**src/rtl/cpu_run_ctrl.sv**
```systemverilog
// Run-control sequencer for the 5-stage pipeline: start/step/stop/halt of the
// shared pipeline enable, plus host/fetch arbitration of the instruction-memory port.
module cpu_run_ctrl #(
  parameter logic [4:0] HALT_OP = 5'b00001,
  parameter int         CNT_W   = 16
) (
  input  logic             clock,
  input  logic             reset,
  input  logic             start,
  input  logic             step,
  input  logic             stop,
  input  logic             host_we,
  input  logic [7:0]       host_addr,
  input  logic [15:0]      host_data,
  output logic             host_ack,
  input  logic [7:0]       if_addr,
  input  logic [15:0]      id_ir,
  output logic [7:0]       mem_addr,
  output logic             mem_we,
  output logic [15:0]      mem_wdata,
  output logic             state,
  output logic             halted,
  output logic             step_done,
  output logic [CNT_W-1:0] cycle_cnt
);

  typedef enum logic [1:0] {
    IDLE,
    RUN,
    STEP,
    HALTED
  } fsm_t;

  fsm_t fsm;
  logic stopped;
  logic halt_seen;
  logic unused_ir;

  assign stopped   = (fsm == IDLE) || (fsm == HALTED);
  assign halt_seen = (id_ir[15:11] == HALT_OP);
  assign unused_ir = ^id_ir[10:0];

  // The port belongs to the host only while the pipeline is not fetching.
  assign mem_addr  = stopped ? host_addr : if_addr;
  assign mem_we    = host_we & stopped;
  assign mem_wdata = host_data;

  always_ff @(posedge clock or negedge reset) begin
    if (!reset) begin
      fsm       <= IDLE;
      state     <= 1'b0;
      halted    <= 1'b0;
      host_ack  <= 1'b0;
      step_done <= 1'b0;
      cycle_cnt <= '0;
    end else begin
      // NOTE: non-blocking throughout, so every branch sees the pre-edge state and
      // later assignments below (e.g. the counter clear) override the defaults above them.
      host_ack  <= 1'b0;
      step_done <= 1'b0;
      if (state && (cycle_cnt != '1)) cycle_cnt <= cycle_cnt + 1'b1;

      unique case (fsm)
        IDLE, HALTED: begin
          if (host_we) begin
            host_ack <= 1'b1;
          end else if (start || step) begin
            fsm    <= start ? RUN : STEP;
            state  <= 1'b1;
            halted <= 1'b0;
            // Resuming from IDLE keeps the count; a fresh start after HALT does not.
            if (fsm == HALTED) cycle_cnt <= '0;
          end
        end
        RUN: begin
          if (stop) begin
            fsm   <= IDLE;
            state <= 1'b0;
          end else if (halt_seen) begin
            fsm    <= HALTED;
            state  <= 1'b0;
            halted <= 1'b1;
          end
        end
        STEP: begin
          state     <= 1'b0;
          step_done <= 1'b1;
          if (halt_seen) begin
            fsm    <= HALTED;
            halted <= 1'b1;
          end else begin
            fsm <= IDLE;
          end
        end
        default: begin
          fsm   <= IDLE;
          state <= 1'b0;
        end
      endcase
    end
  end

endmodule

```
**config.mk**
```make
export PLATFORM = ihp-sg13g2
export DESIGN_NAME = cpu_run_ctrl
export DESIGN_NICKNAME = d
export VERILOG_FILES = /design/src/rtl/cpu_run_ctrl.sv
export SDC_FILE = /design/constraint.sdc
export NUM_CORES = 1
export LEC_CHECK = 0
export ABC_AREA = 1
export BUFFER_PORTS_ARGS = -buffer_cell sg13g2_buf_4
export CORE_ASPECT_RATIO = 1.2
export CORE_MARGIN = 20
export CORE_UTILIZATION = 44
export CTS_BUF_LIST = sg13g2_buf_8
export CTS_CLUSTER_SIZE = 6
export DETAILED_ROUTE_END_ITERATION = 7
export GPL_TIMING_DRIVEN = 0
export PLACE_DENSITY = 0.8
export REMOVE_ABC_BUFFERS = 1
export SLEW_MARGIN = 20
export SYNTH_ARGS = -nofsm -noshare
export SYNTH_HDL_FRONTEND = slang
export SYNTH_SLANG_ARGS = --single-unit
```
**constraint.sdc**
```tcl
create_clock -name clock -period 1.19 [get_ports clock]
set_input_delay 0.1785 -clock clock [delete_from_list [all_inputs] [get_ports clock]]
set_output_delay 0.1785 -clock clock [all_outputs]
set_load 0.02 [all_outputs]
```
Word-level counts from Yosys, hierarchy flattened
Index checks and enable logic that the tools add are counted.
{ "classes": {"addsub": 1, "eq_ne": 9, "mux": 26, "bitwise_logic": 1, "reduce_logical": 7} }
{ "op_table": {"columns": ["cell", "count"], "rows": [
  ["2-to-1 mux 16 bit", 5],
  ["adder 16 x 1 -> 16 bit, second input constant", 1],
  ["inequality test 16 bit, second input constant", 1],
  ["2-to-1 mux 2 bit", 6],
  ["2-to-1 mux 1 bit", 11],
  ["2-to-1 mux 8 bit", 1],
  ["inequality test 2 bit, second input constant", 3],
  ["one-hot mux 1 bit (3 select lines)", 2],
  ["one-hot mux 2 bit (3 select lines)", 1],
  ["AND reduction 3 bit", 2],
  ["equality test 5 x 1 -> 1 bit, second input constant", 1],
  ["equality test 2 bit, second input constant", 2],
  ["inequality test 3 bit, second input constant", 1],
  ["equality test 2 x 1 -> 1 bit, second input constant", 1],
  ["zero test 2 bit", 1],
  ["logical OR 1 bit", 2],
  ["OR reduction 2 bit", 1],
  ["AND 1 bit", 1],
  ["logical AND 1 bit", 1]
]} }
{ "totals": {"regBits": 22, "inputBits": 54} }

Depth between registers and ports, before layout
Gate-level depths: netlist of the first run.
{ "depth": {"depth_word": 7, "depth_mapped": 11} }

Worst setup path after synthesis of the first run
Ideal clock, no wire load.
{ "synth_timing": {"path_kind": "reg-to-reg", "from": "register cycle_cnt[5]", "to": "register cycle_cnt[14]", "arrival_time_ps": 1020, "slack_ps": 49, "path_stages_with_launch": 11, "n_path_buf": 0, "path_cell_list": "dfrbpq_1 > nand2_2 > nor2_2 > nand2_2 > nor2b_2 > nand3_1 > nor3_2 > nand3_1 > nand2_1 > nand2_1 > nor2b_1"} }
{ "synth_via": {"elab_chain_len": 7} }
{ "synth_lines": {"columns": ["element", "line", "text"], "rows": [
  ["start, declared", "24", "output logic [CNT_W-1:0] cycle_cnt"],
  ["start signal, assigned", "61", "if (state && (cycle_cnt != '1)) cycle_cnt <= cycle_cnt + 1'b1;"],
  ["branches (longest 2 deep; another with adder 16 x 1 -> 16 bit)", null, null],
  ["2-to-1 mux 16 bit (*)", "61", null],
  ["2-to-1 mux 16 bit", "72", "if (fsm == HALTED) cycle_cnt <= '0;"],
  ["2-to-1 mux 16 bit", "67", "end else if (start || step) begin"],
  ["2-to-1 mux 16 bit", "65", "if (host_we) begin"],
  ["2-to-1 mux 16 bit (*)", "63", "unique case (fsm)"]
]} }
Every way passes the cells marked *.
A chain may end at the register's enable or synchronous reset.

Final worst setup path of the first run
{ "layout_timing": {"from": "register cycle_cnt[4]", "to": "register cycle_cnt[15]"} }
The elaborated chain is that of the path after synthesis.

==> key figures, run 1 <==
Layout
  – Area Overhead vs Synth: 45.6%
  – Antenna cells: 0
  – Share of cells above drive strength 1: 0.377
  – Nets: 282

Logic synthesis
  – Synth Cell Area: 0.00226 mm²
  – Avg Cell Area, Syn: 14.2 µm²
  – Sequential share of the synthesized area: 0.476
  – Synth Register Bits: 22
  – Top cell type's share of synthesized area: 0.476
  – Post-Synthesis Cells: 159
  – Top post-synthesis cells by area: dfrbpq_1, nand2_1, mux2_1
  – Synth cell types: 22
  – Synth area leader: dfrbpq_1
  – Yosys warning total: 1

CTS
  – Clock root buffer: buf_8
  – H-tree Lvls: 2
  – Worst-skew pair later-pin latency: 140 ps
  – CTS Sinks: 22
  – CTS Buffer Depth: 2
  – Clk slew on worst S/H paths: 30 ps
  – # hold bufs at CTS: 0
  – CTS tree: built
  – TritonCTS Buffers: 5

Routing
  – Remaining antenna violation count: 0
  – Drt first-iter violations: 86
  – Final WL: 5760 µm
  – Total number of vias: 1,225
  – Avg WL per Cell: 25.2 µm
  – DRC Markers: 0
  – Initial DRT Pass Iterations: 4
  – Vias per std cell: 5.37

Floorplanning
  – Ports: 99
  – Die Area: 0.0125 mm²
  – Row count: 20
  – Die Wd: 105 µm
  – Die Y: 119 µm
  – Starting density of the core: 0.458
  – Core Box Area: 0.00494 mm²
  – Well Taps: 0

Timing
  – Worst Skew: 1.88 ps
  – Final worst path period share: 0.959
  – Fin. Hold Viols: 0
  – RSZ-0062 raised after global routing: yes
  – Final hold slack: 217 ps
  – Max-fanout violation count: 0
  – Max Freq: 876 MHz
  – Slew Viols, Final: 0
  – Slew headroom: 0.906
  – Worst-margin pin slew: 236 ps
  – Min cycle time layout: 1140 ps
  – Final setup viols: 0

Pwr
  – Static leakage: 132 nW
  – Max VDD drop: 15,800 µV
  – Power Total: 3.26 mW
  – PwrDens: 989 mW/mm²

Place
  – Detailed placement HPWL: 4570 µm
  – Port bufs: 55
  – GP Congestion: 0.629

Critical path
  – Type of the worst setup path: reg2reg
  – Worst setup SP type: flop
  – WP data arrival: 1150 ps
  – Nature of the critical path endpoint: flop
  – Crit-path max FO: 5
  – CP Data Required Time: 1200 ps

Global routing
  – Vias in the first global route: 1,209
  – Global route overflow: 0
  – Largest net degree at the start of global routing: 9
  – Gr usage total: 0.0632
  – Antenna violations before repair: 0
  – First-pass GRT wire length: 8270 µm

Min path
  – Worst min path class: in2reg

Outcome
  – Status: finished, final reports clean

Run
  – Number of max-cap violations: 0
[synth_stat cells, drive strengths merged]
| cell type | count |
|---|---|
| a22oi | 2 |
| a21o | 1 |
| mux2 | 8 |
| nor2 | 19 |
| nand4 | 2 |
| buf | 17 |
| o21ai | 4 |
| nand2b | 4 |
| and3 | 2 |
| a21oi | 7 |
| nor3 | 11 |
| nand3 | 7 |
| inv | 22 |
| dfrbpq | 22 |
| nor2b | 7 |
| nand2 | 24 |
[registers in the layout, indices dropped and copies added, names as in the netlist]
name / flops
fsm: 2
host_ack: 1
step_done: 1
halted: 1
cycle_cnt: 16
state: 1
[repair_timing]
item                                    CTS  global route
pin swaps                                 2             9
setup buffers                             3            16
resized for setup                         9            10
endpoints found under the setup margin   16            17
[critical path: stages, from the launching register on]
cell and delay, ps:
dfrbpq_2 210, nand2_2 80, nor2_2 60, nor2b_2 110, nand3_1 110, nor3_2 160, nand4_1 180, a21oi_1 100
[power breakdown]
part | total [mW] | internal, mW | switching (mW)
clock | 0.494 | 0.314 | 0.180
combinational | 1.26 | 0.656 | 0.607
sequential | 1.50 | 1.35 | 0.148
total | 3.26 | 2.32 | 0.934
[routing by layer]
layer | GRT usage | vias up | wire, µm
Metal3 | 0.114 | 33 | 2950
Metal4 | 0 | 0 | 148
Metal5 | 0 | - | 0
Metal1 | - | 649 | -
Metal2 | 0.141 | 543 | 2650
[through the flow]
step                instance area, µm²  instances   util  worst slack [ps]  TNS, ps
global placement                  2940        197  0.595             -72.8     -437
floorplan                         2140        142      -              49.5        0
global route                      3290        228  0.668             -50.2     -159
CTS                               3160        213  0.640             0.514        0
detailed placement                2980        203  0.604             -74.5     -324
finish                            3290        228  0.668              48.8        0
[cell usage in the layout, fill, tap and decap left out, drive strengths merged]
cell | netlist | routed
mux2 | 8 | 8
nor2b | 7 | 7
nor2 | 19 | 19
o21ai | 4 | 4
dfrbpq | 22 | 22
nand3 | 7 | 7
a22oi | 2 | 2
nor3 | 11 | 11
a21oi | 7 | 7
buf | 17 | 84
nand4 | 2 | 2
and3 | 2 | 2
nand2 | 24 | 24
a21o | 1 | 1
inv | 22 | 24
nand2b | 4 | 4
[worst paths after layout]
path / from / endpoint / slack (ps) / cells past startpoint
worst max-delay path: cycle_cnt[4] / cycle_cnt[15] / 50 / 7
worst min-delay path: host_we / host_ack / 220 / 3
worst max register to register: cycle_cnt[4] / cycle_cnt[15] / 50 / 7
min in group asynchronous: reset / cycle_cnt[3] / 350 / 2
worst min register to register: cycle_cnt[15] / cycle_cnt[15] / 310 / 2
max in group asynchronous: reset / cycle_cnt[5] / 530 / 3
[layout make-up]
| type | count | area, µm² |
|---|---|---|
| clock buffers | 5 | 118 |
| flip-flops and latches | 22 | 1090 |
| clock inverters | 2 | 10.9 |
| inverters | 22 | 123 |
| repair buffers | 79 | 989 |
| fillers | 242 | 1640 |
| multi-input cells | 98 | 960 |
[logic make-up after synthesis]
| family | share of synthesized area |
|---|---|
| AOI/OAI and AO/OA | 0.0593 |
| buffers and inverters | 0.109 |
| DFF | 0.476 |
| muxes | 0.0642 |
| and+or+nand+nor | 0.291 |
Note: power is estimated with default switching activity, not from simulation.
==> inputs of run 2 (changes only) <==
Settings changed: CTS_BUF_LIST sg13g2_buf_8 to sg13g2_buf_4.
==> run 2 against run 1 <==
Net effect:
- count of clock-buffer cells in the layout unchanged
- setup slack better by 3.1 ps
- register-to-register slack hardly changed
- fmax is 0.27% higher
- die area unchanged
- hold slack worse by 54 ps
- sequential power hardly changed
- flip-flop and latch count is the same
- non-clock buffer count up 5
- via count grew 1.3%
==> key figures, run 2 (synthesized netlist as in run 1, its figures left out) <==
Timing
  – Slew headroom: 0.908 (was 0.906)
  – Slew Viols, Final: 0 (unchanged)
  – Fin. Hold Viols: 0 (unchanged)
  – Final worst path period share: 0.956 (was 0.959)
  – Max-fanout violation count: 0 (unchanged)
  – TNS Setup: 0 ps (unchanged)
  – Final setup viols: 0 (unchanged)
  – Min cycle time layout: 1140 ps (about the same)
  – Worst Skew: 2.45 ps (was 1.88 ps)
  – Setup ws final: 51.9 ps (was 48.8 ps)
  – RSZ-0062 raised after global routing: yes (unchanged)
  – Worst-margin pin slew: 230 ps (was 236 ps)
  – Max Freq: 879 MHz (was 876 MHz)

Floorplanning
  – Die Area: 0.0125 mm² (unchanged)
  – Row count: 20 (unchanged)
  – Ports: 99 (unchanged)
  – Die Wd: 105 µm (unchanged)
  – Starting density of the core: 0.458 (unchanged)
  – Well Taps: 0 (unchanged)
  – Core Box Area: 0.00494 mm² (unchanged)
  – Die Y: 119 µm (unchanged)

Critical path
  – Critical path's largest stage delay: 200 ps (was 210 ps)
  – WP data arrival: 1210 ps (was 1150 ps)
  – R2R Path Start: cycle_cnt[3] (was cycle_cnt[4])
  – Nature of the critical path endpoint: flop (unchanged)
  – Crit-path max FO: 6 (was 5)
  – CP Cell Sequence: nand2_2 > nor2_2 > nor2b_2 > nand2_1 > nand3_1 > nor2_2 > nand3_1 > a21oi_1 (was nand2_2 > nor2_2 > nor2b_2 > nand3_1 > nor3_2 > nand4_1 > a21oi_1)
  – FF-to-FF setup slack: 50 ps (about the same)
  – CP Data Required Time: 1260 ps (was 1200 ps)
  – Worst reg2reg path depth: 8 (was 7)
  – Worst setup SP type: flop (unchanged)
  – R2r endpoint: cycle_cnt[7] (was cycle_cnt[15])
  – Max stage delay cell, worst path: dfrbpq_2 (unchanged)
  – Type of the worst setup path: reg2reg (unchanged)

Global routing
  – Largest net degree at the start of global routing: 9 (unchanged)
  – Global route overflow: 0 (unchanged)
  – Vias in the first global route: 1,227 (was 1,209)
  – Gr usage total: 0.0637 (was 0.0632)
  – First-pass GRT wire length: 8320 µm (was 8270 µm)
  – Antenna violations before repair: 0 (unchanged)

Pwr
  – Switching Power: 925 µW (was 934 µW)
  – Clock share of power: 0.101 (was 0.152)
  – Reg power frac: 0.475 (was 0.461)
  – Int Power: 2.20 mW (was 2.32 mW)
  – Sw Ratio: 0.296 (was 0.287)
  – PwrDens: 949 mW/mm² (was 989 mW/mm²)
  – Gate power share: 0.424 (was 0.388)
  – Power Total: 3.13 mW (was 3.26 mW)
  – Static leakage: 133 nW (was 132 nW)
  – Max VDD drop: 17,200 µV (was 15,800 µV)

Place
  – Detailed placement HPWL: 4570 µm (unchanged)
  – Worst slack, placed: -74.5 ps (unchanged)
  – Placed inst area: 0.00298 mm² (unchanged)
  – GP Congestion: 0.629 (unchanged)
  – Port bufs: 55 (unchanged)

Min path
  – Worst min path class: in2reg (unchanged)
  – Worst Hold Path EP: host_ack (unchanged)
  – Hold_sp: host_we (unchanged)
  – Hold path depth: 3 (unchanged)

CTS
  – Clk slew on worst S/H paths: 40 ps (was 30 ps)
  – CTS tree: built (unchanged)
  – CTS Sinks: 22 (unchanged)
  – Worst-skew pair later-pin latency: 190 ps (was 140 ps)
  – Clock root buffer: buf_4 (was buf_8)
  – H-tree Lvls: 2 (unchanged)
  – # hold bufs at CTS: 0 (unchanged)
  – TritonCTS Buffers: 5 (unchanged)
  – CTS Buffer Depth: 2 (unchanged)

Routing
  – DRC Markers: 0 (unchanged)
  – Final WL: 5830 µm (was 5760 µm)
  – Avg WL per Cell: 25.0 µm (was 25.2 µm)
  – Initial DRT Pass Iterations: 6 (was 4)
  – Total number of vias: 1,241 (was 1,225)
  – Vias per std cell: 5.33 (was 5.37)
  – Remaining antenna violation count: 0 (unchanged)
  – Drt first-iter violations: 90 (was 86)

Run
  – Number of max-cap violations: 0 (unchanged)

Layout
  – Reg with most FFs: cycle_cnt (unchanged)
  – Fillers: 238 (was 242)
  – Antenna cells: 0 (unchanged)
  – Share of cells above drive strength 1: 0.395 (was 0.377)
  – Biggest regs: cycle_cnt: 16 flops, fsm: 2 flops (unchanged)
  – Commonest non-fill, non-tap cells in the layout: buf_4, buf_1, inv_1 (unchanged)
  – Multi-input combinational cell area: 963 µm² (was 960 µm²)
  – Design Area, Final: 0.00330 mm² (was 0.00329 mm²)
  – Number of flip-flops in the largest register: 16 (unchanged)
  – Area Overhead vs Synth: 45.8% (was 45.6%)
  – Most common cell after layout, fill and taps aside: buf_4 (unchanged)
  – Register area: 0.00110 mm² (was 0.00109 mm²)
  – Nets: 287 (was 282)

Outcome
  – Status: finished, final reports clean (unchanged)
## run 2: cell types whose count changed in the layout (fill, tap and decap cells not counted), moves of 2 or more
cell and change:
dfrbpq_1 -2, inv_1 -2, buf_4 +5, inv_2 +2, buf_1 +4, buf_8 -5, dfrbpq_2 +2
## run 2: timing repair
item                                    CTS  global route
setup buffers                             5            19
pin swaps                                 3             9
resized for setup                        10            14
endpoints found under the setup margin   17            18
hold endpoints to repair                  0             0
## run 2: worst max path at each step
stage	cells past startpoint	from	slack, ps	to
final	8	cycle_cnt[3]	50	cycle_cnt[7]
after global routing	10	cycle_cnt[5]	-50	cycle_cnt[14]
after CTS	9	cycle_cnt[0]	0.9	cycle_cnt[14]
after detailed placement	9	fsm[1]	-70	halted
after global placement	8	fsm[1]	-70	halted
after floorplan	10	cycle_cnt[5]	50	cycle_cnt[14]
## run 2: worst max-delay path: cells and delay by family (launching register included)
family	cells	cell delay [ps]
compound gates	1	90
simple gates	7	720
flops	1	200
## run 2: per-layer routing
metal	routed length, µm	GRT usage	up-vias
Metal1	-	-	657
Metal2	2670	0.143	545
Metal3	2990	0.114	39
Metal4	167	0	0
Metal5	0	0	-
## run 2: power by group through the flow
stage,Sequential (mW),Clock (mW),Combinational (mW)
2_1_floorplan,1.56,0,0.504
3_3_place_gp,1.48,0,1.11
3_5_place_dp,1.49,0,1.15
4_1_cts,1.48,0.321,1.23
5_1_grt,1.51,0.346,1.43
6_report,1.49,0.317,1.33
## run 2: through the flow
step / std cells / util / hold WS (ps)
final: 233 / 0.668 / 163
after global routing: 233 / 0.668 / 169
after CTS: 215 / 0.635 / 162
after detailed placement: 203 / 0.604 / 302
after global placement: 197 / 0.595 / 298
after floorplan: 142 / - / 276
## run 2: layout make-up
type / count / share of cell area
repair buffers: 84 / 0.311
inverters: 22 / 0.0385
multi-input cells: 98 / 0.292
flip-flops and latches: 22 / 0.333
clock buffers: 5 / 0.0220
clock inverters: 2 / 0.00330
==> inputs of run 3 (changes only) <==
Settings changed: SETUP_SLACK_MARGIN set to 0.15.
==> run 3 against run 2 <==
Net effect:
- non-clock buffer count is 7 higher
- die area did not move
- setup slack better by 33 ps
- count of clock-buffer cells in the layout unchanged
- design area is 3.4% higher
- first-iteration DRC count grew 23%
- largest power group unchanged
- critical path depth is 2 higher
- core utilization up 2.3 points
- fmax grew 3.0%
==> key figures, run 3 (synthesized netlist as in run 1, its figures left out) <==
CTS
  – Clk slew on worst S/H paths: 40 ps (about the same)
  – H-tree Lvls: 2 (unchanged)
  – CTS Sinks: 22 (unchanged)
  – CTS Buffer Depth: 2 (unchanged)
  – TritonCTS Buffers: 5 (unchanged)
  – CTS tree: built (unchanged)
  – Clock root buffer: buf_4 (unchanged)
  – # hold bufs at CTS: 0 (unchanged)
  – Worst-skew pair later-pin latency: 190 ps (about the same)

Critical path
  – CP Cell Sequence: nand2_2 > nor2_2 > nand2_2 > nor2b_2 > nand3_1 > nor3_2 > buf_1 > buf_1 > o21ai_1 > nor2b_1 (was nand2_2 > nor2_2 > nor2b_2 > nand2_1 > nand3_1 > nor2_2 > nand3_1 > a21oi_1)
  – Worst path top cell family by delay: simple AND/OR/NAND/NOR gates (unchanged)
  – CP Data Required Time: 1260 ps (about the same)
  – CP bufs+invs: 2 (was 0)
  – Critical path's largest stage delay: 200 ps (about the same)
  – WP data arrival: 1170 ps (was 1210 ps)
  – Crit-path max FO: 5 (was 6)
  – Nature of the critical path endpoint: flop (unchanged)
  – Type of the worst setup path: reg2reg (unchanged)
  – Max stage delay cell, worst path: dfrbpq_2 (unchanged)
  – Worst setup SP type: flop (unchanged)

Floorplanning
  – Starting density of the core: 0.458 (unchanged)
  – Die Wd: 105 µm (unchanged)
  – Die Y: 119 µm (unchanged)
  – Die Area: 0.0125 mm² (unchanged)
  – Ports: 99 (unchanged)
  – Row count: 20 (unchanged)
  – Core Box Area: 0.00494 mm² (unchanged)
  – Well Taps: 0 (unchanged)

Pwr
  – Sw Ratio: 0.301 (was 0.296)
  – Gate power share: 0.447 (was 0.424)
  – Power Total: 3.25 mW (was 3.13 mW)
  – Switching Power: 979 µW (was 925 µW)
  – PwrDens: 952 mW/mm² (was 949 mW/mm²)
  – Int Power: 2.27 mW (was 2.20 mW)
  – Max VDD drop: 28,300 µV (was 17,200 µV)
  – Reg power frac: 0.456 (was 0.475)
  – Static leakage: 129 nW (was 133 nW)
  – Clock share of power: 0.097 (was 0.101)

Timing
  – Worst Skew: 1.90 ps (was 2.45 ps)
  – Max Freq: 905 MHz (was 879 MHz)
  – Max-fanout violation count: 0 (unchanged)
  – Slew headroom: 0.907 (was 0.908)
  – Fin. Hold Viols: 0 (unchanged)
  – Worst-margin pin slew: 233 ps (was 230 ps)
  – Final worst path period share: 0.929 (was 0.956)
  – Slew Viols, Final: 0 (unchanged)
  – Final setup viols: 0 (unchanged)
  – TNS Setup: 0 ps (unchanged)
  – RSZ-0062 raised after global routing: yes (unchanged)
  – Min cycle time layout: 1100 ps (was 1140 ps)

Routing
  – Drt first-iter violations: 111 (was 90)
  – Total number of vias: 1,284 (was 1,241)
  – DRC Markers: 0 (unchanged)
  – Avg WL per Cell: 25.7 µm (was 25.0 µm)
  – Final WL: 6160 µm (was 5830 µm)
  – Initial DRT Pass Iterations: 5 (was 6)
  – Vias per std cell: 5.35 (was 5.33)
  – Remaining antenna violation count: 0 (unchanged)

Layout
  – Most common cell after layout, fill and taps aside: buf_4 (unchanged)
  – Nets: 294 (was 287)
  – Biggest regs: cycle_cnt: 16 flops, fsm: 2 flops (unchanged)
  – Share of cells above drive strength 1: 0.429 (was 0.395)
  – Reg with most FFs: cycle_cnt (unchanged)
  – Number of flip-flops in the largest register: 16 (unchanged)
  – Area Overhead vs Synth: 50.8% (was 45.8%)
  – Commonest non-fill, non-tap cells in the layout: buf_4, buf_1, inv_1 (unchanged)
  – Antenna cells: 0 (unchanged)

Global routing
  – First-pass GRT wire length: 8880 µm (was 8320 µm)
  – Global route overflow: 0 (unchanged)
  – Gr usage total: 0.0678 (was 0.0637)
  – Largest net degree at the start of global routing: 9 (unchanged)
  – Vias in the first global route: 1,309 (was 1,227)
  – Antenna violations before repair: 0 (unchanged)

Run
  – Number of max-cap violations: 0 (unchanged)

Min path
  – Worst min path class: in2reg (unchanged)

Place
  – Detailed placement HPWL: 4570 µm (unchanged)
  – GP Congestion: 0.629 (unchanged)
  – Port bufs: 55 (unchanged)

Outcome
  – Status: finished, final reports clean (unchanged)
==> run 3: final timing paths <==
kind | startpoint | cells past startpoint | to | slack (ps)
max in group asynchronous | reset | 3 | cycle_cnt[11] | 580
setup reg to reg | cycle_cnt[5] | 10 | cycle_cnt[12] | 90
setup / recovery | cycle_cnt[5] | 10 | cycle_cnt[12] | 90
hold / removal | start | 3 | fsm[0] | 210
min in group asynchronous | reset | 2 | cycle_cnt[3] | 310
hold reg to reg | cycle_cnt[9] | 2 | cycle_cnt[9] | 310
==> run 3: what timing repair did <==
item,4_1_cts,5_1_grt
pin swaps,5,12
gates resized for setup,29,11
setup buffers,20,10
setup endpoints to repair,25,21
cloned,0,0
==> run 3: final cells by class <==
cell class,count,area [µm²]
Clock buffer,5,72.6
Clock inverter,2,10.9
Fill cell,223,1520
Inverter,22,140
Multi-Input combinational cell,98,983
Sequential cell,22,1110
Timing Repair Buffer,91,1100
==> run 3: power groups by stage <==
| stage | Clock [mW] | Combinational, mW | Sequential [mW] |
|---|---|---|---|
| floorplan | 0 | 0.504 | 1.56 |
| global placement | 0 | 1.11 | 1.48 |
| detailed placement | 0 | 1.15 | 1.49 |
| CTS | 0.321 | 1.38 | 1.48 |
| global route | 0.347 | 1.57 | 1.50 |
| finish | 0.314 | 1.45 | 1.48 |
==> run 3: routing by layer <==
layer	wire length, µm	GRT usage	share of wire	vias up
Metal1	-	-	-	674
Metal2	2850	0.156	0.46	573
Metal3	3080	0.119	0.50	37
Metal4	228	0	0.037	0
Metal5	0	0	0	-
==> run 3: worst register-to-register path, stage by stage (launching register included) <==
cell and delay [ps]:
dfrbpq_2 200, nand2_2 60, nor2_2 70, nand2_2 60, nor2b_2 50, nand3_1 110, nor3_2 160, buf_1 110
buf_1 70, o21ai_1 50, nor2b_1 60
==> run 3: per-stage QoR <==
step	cell area [µm²]	hold WS [ps]	cells	setup slack (ps)	util
2_1_floorplan	2140	276	142	49.5	-
3_3_place_gp	2940	298	197	-72.8	0.595
3_5_place_dp	2980	302	203	-74.5	0.604
4_1_cts	3300	162	230	60.6	0.669
5_1_grt	3410	213	240	-10.2	0.691
6_report	3410	212	240	85.0	0.691
